[src/rtl/bcd_down_pkg.sv]
// Shared decade width, state encoding and load clamp for the BCD down-counter.
package bcd_down_pkg;
  localparam int BCD_W = 4;
  localparam logic [BCD_W-1:0] BCD_MAX = 4'd9;

  typedef enum logic [1:0] {
    ST_IDLE = 2'd0,
    ST_RUN  = 2'd1,
    ST_DONE = 2'd2
  } state_t;

  // Nibbles above 9 are not legal BCD; saturate them on load.
  function automatic logic [BCD_W-1:0] clamp_digit(input logic [BCD_W-1:0] d);
    return (d > BCD_MAX) ? BCD_MAX : d;
  endfunction
endpackage

[src/rtl/bcd_down_digit.sv]
// Single-decade BCD decrement: 0 with borrow-in wraps to 9 and borrows onward.
// Latency: combinational.
// Backpressure: none.
module bcd_down_digit
  import bcd_down_pkg::*;
(
  input  logic [BCD_W-1:0] d,
  input  logic             borrow_in,
  output logic [BCD_W-1:0] q,
  output logic             borrow_out
);

  always_comb begin
    q          = d;
    borrow_out = 1'b0;
    if (borrow_in) begin
      if (d == '0) begin
        q          = BCD_MAX;
        borrow_out = 1'b1;
      end else begin
        q = d - BCD_W'(1);
      end
    end
  end

endmodule

[src/rtl/bcd_down_counter.sv]
// Multi-digit BCD countdown timer with terminal-count pulse; BCD_DOWN_AUTORELOAD_EN restarts from the loaded value.
// Latency: 1 clk per enabled decrement; done is registered and trails the terminal tick by one edge.
// Backpressure: none; enable qualifies counting, load overrides everything except reset.
module bcd_down_counter
  import bcd_down_pkg::*;
#(
  parameter int DIGITS = 2
) (
  input  logic                    clk,
  input  logic                    reset,
  input  logic                    load,
  input  logic [BCD_W*DIGITS-1:0] load_val,
  input  logic                    start,
  input  logic                    enable,
  output logic [BCD_W*DIGITS-1:0] count,
  output logic                    zero,
  output logic                    done,
  output logic                    busy
);

  localparam int CW = BCD_W * DIGITS;
  localparam logic [CW-1:0] ONE = CW'(1);

  state_t          state_q, state_d;
  logic [CW-1:0]   count_d;
  logic [CW-1:0]   count_dec;
  logic [CW-1:0]   load_clamped;
  logic [DIGITS:0] borrow;
  logic            done_d;
`ifdef BCD_DOWN_AUTORELOAD_EN
  logic [CW-1:0]   reload_q, reload_d;
`endif

  assign borrow[0] = 1'b1;

  for (genvar g = 0; g < DIGITS; g++) begin : g_digit
    assign load_clamped[g*BCD_W +: BCD_W] = clamp_digit(load_val[g*BCD_W +: BCD_W]);

    bcd_down_digit u_digit (
      .d          (count[g*BCD_W +: BCD_W]),
      .borrow_in  (borrow[g]),
      .q          (count_dec[g*BCD_W +: BCD_W]),
      .borrow_out (borrow[g+1])
    );
  end

  // A borrow rippling out of the top decade means every digit was zero.
  assign zero = borrow[DIGITS];
  assign busy = (state_q == ST_RUN);

  always_comb begin
    state_d = state_q;
    count_d = count;
    done_d  = 1'b0;
`ifdef BCD_DOWN_AUTORELOAD_EN
    reload_d = reload_q;
`endif
    if (load) begin
      count_d = load_clamped;
      state_d = ST_IDLE;
`ifdef BCD_DOWN_AUTORELOAD_EN
      reload_d = load_clamped;
`endif
    end else begin
      case (state_q)
        ST_IDLE: begin
          if (start && !zero) state_d = ST_RUN;
        end
        ST_RUN: begin
          if (enable) begin
            if (count == ONE) begin
              count_d = '0;
              done_d  = 1'b1;
`ifndef BCD_DOWN_AUTORELOAD_EN
              state_d = ST_DONE;
`endif
            end else if (!zero) begin
              count_d = count_dec;
            end
`ifdef BCD_DOWN_AUTORELOAD_EN
            else begin
              count_d = reload_q;
            end
`endif
          end
        end
        default: state_d = state_q;
      endcase
    end
  end

  always_ff @(posedge clk or posedge reset) begin
    if (reset) begin
      state_q <= ST_IDLE;
      count   <= '0;
      done    <= 1'b0;
`ifdef BCD_DOWN_AUTORELOAD_EN
      reload_q <= '0;
`endif
    end else begin
      state_q <= state_d;
      count   <= count_d;
      done    <= done_d;
`ifdef BCD_DOWN_AUTORELOAD_EN
      reload_q <= reload_d;
`endif
    end
  end

endmodule
[config.mk]
export PLATFORM = ihp-sg13g2
export DESIGN_NAME = bcd_down_counter
export DESIGN_NICKNAME = d
export VERILOG_FILES = /design/src/rtl/bcd_down_pkg.sv /design/src/rtl/bcd_down_digit.sv /design/src/rtl/bcd_down_counter.sv
export SDC_FILE = /design/constraint.sdc
export NUM_CORES = 1
export LEC_CHECK = 0
export BUFFER_PORTS_ARGS = -buffer_cell sg13g2_buf_4
export CAP_MARGIN = 20
export CORE_AREA = 18 18 81 84
export DETAILED_ROUTE_END_ITERATION = 10
export DIE_AREA = 0 0 99 102
export SKIP_LAST_GASP = 1
export SYNTH_ARGS = -nofsm -noshare
export SYNTH_HDL_FRONTEND = slang
export SYNTH_SLANG_ARGS = --single-unit
[constraint.sdc]
create_clock -name clk -period 3.2 [get_ports clk]
set_input_delay 0.96 -clock clk [delete_from_list [all_inputs] [get_ports clk]]
set_output_delay 0.96 -clock clk [all_outputs]
set_load 0.03 [all_outputs]
==> results of run 1 <==
## layout make-up
cell class                      count  area (sq um)  area share
Timing Repair Buffer               27           363       0.225
Clock buffer                        3          27.2      0.0169
Inverter                            6          32.7      0.0202
Clock inverter                      1          5.44     0.00337
Sequential cell                    11           539       0.334
Multi-Input combinational cell     58           648       0.401
## per-stage QoR
step | std cells | area [sq um] | utilization | worst slack [ns]
floorplan | 78 | 1250 | - | 1.37
CTS | 106 | 1610 | 0.403 | 1.12
global route | 106 | 1610 | 0.403 | 1.01
detailed placement | 102 | 1580 | 0.395 | 1.25
finish | 106 | 1610 | 0.403 | 1.11
global placement | 102 | 1580 | 0.395 | 1.29
## state kept, by name, indices dropped and copies added (netlist names)
register  flops
count         8
state_q       2
done          1
## power groups by stage
stage          Sequential, mW  Clock, mW  Combinational, mW
3_5_place_dp            0.212          0             0.0709
3_3_place_gp            0.211          0             0.0704
6_report                0.208     0.0496             0.0706
5_1_grt                 0.210     0.0547             0.0765
4_1_cts                 0.208     0.0514             0.0710
2_1_floorplan           0.219          0             0.0312
## cells by family (layout without fill, tap and decap cells)
logic type | after synthesis | count (layout) | share of synthesized area
compound gates | 16 | 16 | 0.125
buf+inv | 9 | 37 | 0.0494
simple gates | 37 | 37 | 0.321
flops | 11 | 11 | 0.432
mux | 5 | 5 | 0.0727
## cell usage in the layout, fill, tap and decap left out, types with 4 or more instances in the layout
cell type / synthesis / layout
mux2_1: 5 / 5
nor3_1: 4 / 4
inv_1: 6 / 7
nand3b_1: 4 / 4
nor2_1: 5 / 5
buf_4: 1 / 23
nand2b_1: 5 / 5
o21ai_1: 6 / 6
buf_1: 2 / 4
a21oi_1: 6 / 6
dfrbpq_1: 11 / 11
## metal layers
layer	global-route usage	up-vias	part of all wire
Metal1	-	343	-
Metal3	0.0517	2	0.39
Metal4	0	0	0.0080
Metal5	0	-	0
Metal2	0.108	270	0.60
## path summary, 6_finish.rpt
path                            slack (ns)          to  cells after the start        from
worst max-delay path                  1.11        zero                      4    count[4]
worst min-delay path                  0.33  state_q[1]                      2  state_q[1]
worst max register to register        2.06    count[3]                      5  state_q[1]
worst min register to register        0.33  state_q[1]                      2  state_q[1]
max in group asynchronous             1.83  state_q[0]                      3       reset
min in group asynchronous             1.06    count[7]                      2       reset
## worst register-to-register path: stages, from the launching register on
cell and delay, ns:
dfrbpq_1 0.21, nand3b_1 0.21, buf_1 0.17, nor4_2 0.14, mux2_1 0.19, mux2_1 0.11
==> impl_metrics.ini, run 1 <==
[routing]
wl_per_cell_um = 24.6
drt-initial-drc-count = 31
drc = 0
vias = 615
viasPerCell = 5.80
wl_metal4_um = 21
dr.pass1.iters = 4
dr_wl_metal3_um = 1010
drt-metal2-wl_um = 1580
ant_nets = 0
totalWireLength_um = 2610

[global_routing]
antenna_found_initial = 0
grt_overflow = 0
grt_max_degree = 9
grt_pass1_vias = 656
grt_use_total = 0.0384
grt_pass1_wl_um = 4120

[finish]
syn2layout_area_growth_pct = 29.4
drive_gt1_frac = 0.302
fin_nets = 120
antenna-diode-count = 0
fill_cells = 262

[power_and_ir_drop]
internal_power_mw = 0.251
p_sw_mw = 0.0777
combPwrFrac = 0.215
ir_worst_vdd_v = 0.00205
p_per_area_mw_per_mm2 = 204
switching_share = 0.236
p_leak_nw = 157
power.share.sequential = 0.634
finalPower_mw = 0.329
clkPwrFrac = 0.151

[critical_path]
critical_path_arrival_ns = 1.13
path_cells = nor4_2, nand2_1, nor2_1, buf_4
worstPathBufferInverterCount = 1
start_kind = flip-flop
worstSetupPathType = flip-flop to output port
crit_family = simple AND/OR/NAND/NOR gates
crit_fanout = 7
crit_required_ns = 2.24
slowest_stage = nor4_2
crit_path_max_incr_delay_ns = 0.32
cp-end-kind = output port

[floorplan]
fp.dieW_um = 99
core-area_sq_mm = 0.00401
taps = 0
die_h_um = 102
initial_core_util = 0.311
fp-row-count = 17
die_area_sq_mm = 0.0101
ios = 24

[cts]
htree_num_levels = 1
postCtsSetupRepairBufs = 0
cts_root_buf = buf_2
cts_resized = 0
numCtsBuffers = 3
clock_path_buffers = 2
ctsHoldBuffers = 0
cts_sinks = 11
path_clk_slew_ns = 0.07
tritoncts = done
clk_latency_ns = 0.16

[status]
status = finished, final reports clean

[yosys]
synth_top_cell_area_share = 0.432
yosys_warnings = 1
yosysTopAreaCell = dfrbpq_1
synth_top_cells_by_count = dfrbpq_1 (11), a21oi_1 (6), inv_1 (6), o21ai_1 (6)
synth_seq_area_share = 0.432
netlist_instances = 78
synth_most_common_cell = dfrbpq_1
synth_fp_nets = 91
yosys-top-cells-area = dfrbpq_1 (43%), mux2_1 (7.3%), nor4_2 (5.2%)
ys_types = 22
ys_ff_latch = 11
synth_area_sq_mm = 0.00125
synth_ff_type = dfrbpq_1
syn_avg_cell_area_sq_um = 16.0

[sta]
grt_setup_unrepaired = false
drv_fanout = 0
finalSetupViolCount = 0
fin_skew_ns = 0.00158
timing.fmax_ghz = 0.479
slew_viol_final = 0
final-hold-violation-count = 0
worstMarginPinSlew_ns = 0.300
finalCritPeriodShare = 0.652
hold_slack_ns = 0.332
fin_crit_ns = 2.09
setup_tns_ns = 0
slew_headroom = 0.880

[place]
hpwlAfterDp_um = 2130
port_buffers = 23
place_congestion = 0.500

[run]
drv_cap = 0

[hold_path]
holdCritPathClass = flip-flop to flip-flop
(Power assumes the default switching activity.)
==> inputs of run 2 (changes only) <==
==> constraint.sdc (replaced) <==
create_clock -name clk -period 2.1 [get_ports clk]
set_input_delay 0.63 -clock clk [delete_from_list [all_inputs] [get_ports clk]]
set_output_delay 0.63 -clock clk [all_outputs]
set_load 0.03 [all_outputs]
==> run 2 against run 1 <==
Via count increased by 2.9%. First-iteration DRC count up 120%. Sequential share of layout area down 0.15 points. Sequential power rose by 53%. Die area did not move. Wire length increased by 4.7%.
==> impl_metrics.ini, run 2 (synthesis results as in run 1) <==
[cts]
cts_sinks = 11
path_clk_slew_ns = 0.07
cts_root_buf = buf_2
ctsHoldBuffers = 0
postCtsSetupRepairBufs = 0
clk_latency_ns = 0.17
numCtsBuffers = 3
tritoncts = done
htree_num_levels = 1
clock_path_buffers = 2
cts_resized = 0

[sta]
slew_headroom = 0.903
grt_setup_unrepaired = false
slew_viol_final = 0
timing.fmax_ghz = 0.620
fin_crit_ns = 1.61
finalCritPeriodShare = 0.768
drv_fanout = 0
setup_tns_ns = 0
final-hold-violation-count = 0
fin_skew_ns = 0.00386
setup_slack_ns = 0.487
worstMarginPinSlew_ns = 0.244
finalSetupViolCount = 0

[floorplan]
taps = 0
ios = 24
initial_core_util = 0.311
core-area_sq_mm = 0.00401
fp.dieW_um = 99
die_area_sq_mm = 0.0101
die_h_um = 102
fp-row-count = 17

[critical_path]
crit_family = simple AND/OR/NAND/NOR gates
worstSetupPathType = flip-flop to output port
reg2reg_from = state_q[1]
cp-end-kind = output port
critPathLaunch = count[4]
critical_path_arrival_ns = 0.98
start_kind = flip-flop
crit_fanout = 7
crit_path_max_incr_delay_ns = 0.27
worstPathBufferInverterCount = 1
path_cells = nor4_2, nand2_1, nor2_1, buf_4
slowest_stage = dfrbpq_1
crit_required_ns = 1.47

[finish]
largest_reg_flops = 8
design_area_sq_mm = 0.00162
final_cell_mix = buf_4 (23), dfrbpq_1 (11), inv_1 (7)
fill_cells = 255
drive_gt1_frac = 0.299
antenna-diode-count = 0
top_register = count
reg.largest.list = count x8, state_q x2, done x1
fin_nets = 121
mostFrequentLayoutCell = buf_4
syn2layout_area_growth_pct = 29.9

[global_routing]
grt_pass1_vias = 667
grt_overflow = 0
antenna_found_initial = 0
grt_max_degree = 9
grt_pass1_wl_um = 4320
grt_use_total = 0.0406

[routing]
viasPerCell = 5.92
vias = 633
ant_nets = 0
wl_per_cell_um = 25.6
dr.pass1.iters = 4
dr_wl_metal3_um = 1010
drt-metal2-wl_um = 1630
wl_metal4_um = 89
totalWireLength_um = 2730
drc = 0
drt-initial-drc-count = 69

[status]
status = finished, final reports clean

[power_and_ir_drop]
finalPower_mw = 0.502
p_leak_nw = 158
ir_worst_vdd_v = 0.00177
p_per_area_mw_per_mm2 = 309

[place]
dpl_worst_slack_ns = 0.483
dpl_cell_area_sq_mm = 0.00159
place_congestion = 0.485
hpwlAfterDp_um = 2240
port_buffers = 23

[hold_path]
hp-start = state_q[1]
holdCritPathClass = flip-flop to flip-flop

[run]
drv_cap = 0
==> run 2: path summary, 6_finish.rpt <==
path                              end  depth (start not counted)  slack, ns
min                        state_q[1]                          2       0.33
min in group asynchronous    count[7]                          2       0.74
max                              zero                          4       0.49
min reg2reg                state_q[1]                          2       0.33
max in group asynchronous    count[2]                          3       1.05
max reg2reg                  count[3]                          5       0.96
==> run 2: worst min-delay path: stages, from the launching register on <==
cell and delay, ns:
dfrbpq_1 0.21, inv_1 0.04, a21oi_1 0.05
==> run 2: final cells by class <==
type                            count  area, sq um  share of cell area
Clock buffer                        3         27.2              0.0168
Clock inverter                      1         5.44             0.00336
Inverter                            6         32.7              0.0201
Multi-Input combinational cell     58          648               0.399
Sequential cell                    11          539               0.332
Timing Repair Buffer               28          370               0.228
==> run 2: report_power, final <==
group	internal (mW)	total [mW]	switching (mW)
clock network	0.0300	0.0752	0.0450
registers	0.300	0.318	0.0180
logic	0.0526	0.108	0.0558
==> run 2: per-layer routing <==
layer / vias to the layer above / global-route usage / share of wire
Metal5: - / 0 / 0
Metal2: 278 / 0.117 / 0.60
Metal1: 347 / - / -
Metal4: 0 / 0 / 0.033
Metal3: 8 / 0.0520 / 0.37
==> run 2: metrics by stage <==
step / utilization / std cells / hold slack (ns)
floorplan: - / 78 / 0.288
global placement: 0.396 / 103 / 0.309
detailed placement: 0.396 / 103 / 0.322
CTS: 0.405 / 107 / 0.346
global route: 0.405 / 107 / 0.376
finish: 0.405 / 107 / 0.332
==> inputs of run 3 (changes only) <==
==> constraint.sdc (replaced) <==
create_clock -name clk -period 1.5 [get_ports clk]
set_input_delay 0.45 -clock clk [delete_from_list [all_inputs] [get_ports clk]]
set_output_delay 0.45 -clock clk [all_outputs]
set_load 0.03 [all_outputs]
==> run 3 against run 2 <==
Total power is 41% higher. Combinational power increased by 46%. First-iteration DRC count up 5.8%. Cell area rose by 1.3%. Largest cell class unchanged. Sequential power increased by 40%. Clock power grew 41%. Wire length is 0.95% higher. Worst setup slack got worse by 0.38 ns. Worst hold slack improved by 0.0073 ns.
==> impl_metrics.ini, run 3 (synthesis results as in run 1) <==
[critical_path]
slowest_stage = dfrbpq_1
reg2reg_slack_ns = 0.41
crit_fanout = 6
worstSetupPathType = flip-flop to output port
start_kind = flip-flop
reg2reg_from = state_q[1]
crit_path_max_incr_delay_ns = 0.25
crit_required_ns = 1.05
r2r-end = count[3]
r2r_cells = 4
critical_path_arrival_ns = 0.95
cp-end-kind = output port
path_cells = nor4_2, nand2_1, nor2_1, buf_4

[power_and_ir_drop]
internal_power_mw = 0.538
clkPwrFrac = 0.149
p_leak_nw = 156
combPwrFrac = 0.224
power.share.sequential = 0.627
ir_worst_vdd_v = 0.00500
switching_share = 0.241
p_per_area_mw_per_mm2 = 431
p_sw_mw = 0.171

[routing]
viasPerCell = 6.21
drt-initial-drc-count = 73
wl_per_cell_um = 25.3
totalWireLength_um = 2760
ant_nets = 0
vias = 677
dr.pass1.iters = 4
drc = 0

[cts]
numCtsBuffers = 3
clock_path_buffers = 2
path_clk_slew_ns = 0.07
htree_num_levels = 1
ctsHoldBuffers = 0
cts_root_buf = buf_2
clk_latency_ns = 0.17
cts_sinks = 11
tritoncts = done

[finish]
drive_gt1_frac = 0.303
final_util = 0.410
antenna-diode-count = 0
design_area_sq_mm = 0.00164
fill_cells = 257
top_register = count
reg.largest.list = count x8, state_q x2, done x1
final_cell_mix = buf_4 (23), dfrbpq_1 (11), inv_1 (7), buf_1 (7)
syn2layout_area_growth_pct = 31.7
largest_reg_flops = 8
mostFrequentLayoutCell = buf_4
fin_nets = 123

[place]
place_congestion = 0.497
port_buffers = 23
hpwlAfterDp_um = 2160
dpl_cell_area_sq_mm = 0.00160

[hold_path]
whs_path_depth = 2
hp-start = state_q[1]
holdPathEnd = state_q[1]
holdCritPathClass = flip-flop to flip-flop

[sta]
timing.fmax_ghz = 0.716
setup_tns_ns = 0
fin_skew_ns = 0.00538
grt_setup_unrepaired = false
finalSetupViolCount = 0
worstMarginPinSlew_ns = 0.251
final-hold-violation-count = 0
hold_slack_ns = 0.339
slew_viol_final = 0
fin_crit_ns = 1.40
finalCritPeriodShare = 0.931
drv_fanout = 0
slew_headroom = 0.900

[run]
drv_cap = 0

[floorplan]
die_area_sq_mm = 0.0101
fp.dieW_um = 99
core-area_sq_mm = 0.00401
ios = 24
fp-row-count = 17
initial_core_util = 0.311
die_h_um = 102
taps = 0

[global_routing]
grt_overflow = 0
grt_use_total = 0.0416
grt_pass1_vias = 679
grt_pass1_wl_um = 4460
grt_max_degree = 9
antenna_found_initial = 0

[status]
status = finished, final reports clean
run 3: layout make-up:
class	count	area [sq um]	share of cell area
clock inverters	1	5.44	0.00331
inverters	6	32.7	0.0199
repair buffers	30	385	0.234
flip-flops and latches	11	539	0.328
multi-input cells	58	655	0.398
clock buffers	3	27.2	0.0166
run 3: worst max path at each step:
stage,from,endpoint,slack (ns),cells after the start
after floorplan,count[4],zero,0.18,3
after global placement,enable,count[3],0.13,5
after detailed placement,enable,count[3],0.12,5
after CTS,count[1],zero,0.04,4
after global routing,count[5],zero,0.01,4
final,count[5],zero,0.10,4
run 3: critical path, delay by kind of cell (launching register included):
family                 cells  cell delay [ns]
and+or+nand+nor            3             0.40
DFF                        1             0.25
buffers and inverters      1             0.13
run 3: power by group through the flow:
stage                     clock network, mW  registers [mW]  logic [mW]
final                                 0.106           0.444       0.158
after global routing                  0.122           0.446       0.172
after CTS                             0.109           0.443       0.158
after floorplan                           0           0.467      0.0666
after global placement                    0           0.449       0.155
after detailed placement                  0           0.450       0.156
run 3: layer usage:
layer	part of all wire	global-route usage	routed length [um]
Metal4	0.036	0	100
Metal5	0	0	0
Metal3	0.37	0.0517	1020
Metal2	0.59	0.122	1640
run 3: per-stage QoR:
stage	total power, mW	setup WS (ns)	cells
CTS	0.710	0.0402	109
detailed placement	0.606	0.120	105
global placement	0.604	0.125	105
finish	0.708	0.104	109
global route	0.740	0.0117	109
floorplan	0.533	0.176	78
run 3: what timing repair did:
action,in CTS,in global routing
setup buffers,0,0
setup endpoints to repair,0,1
gates resized for setup,0,1
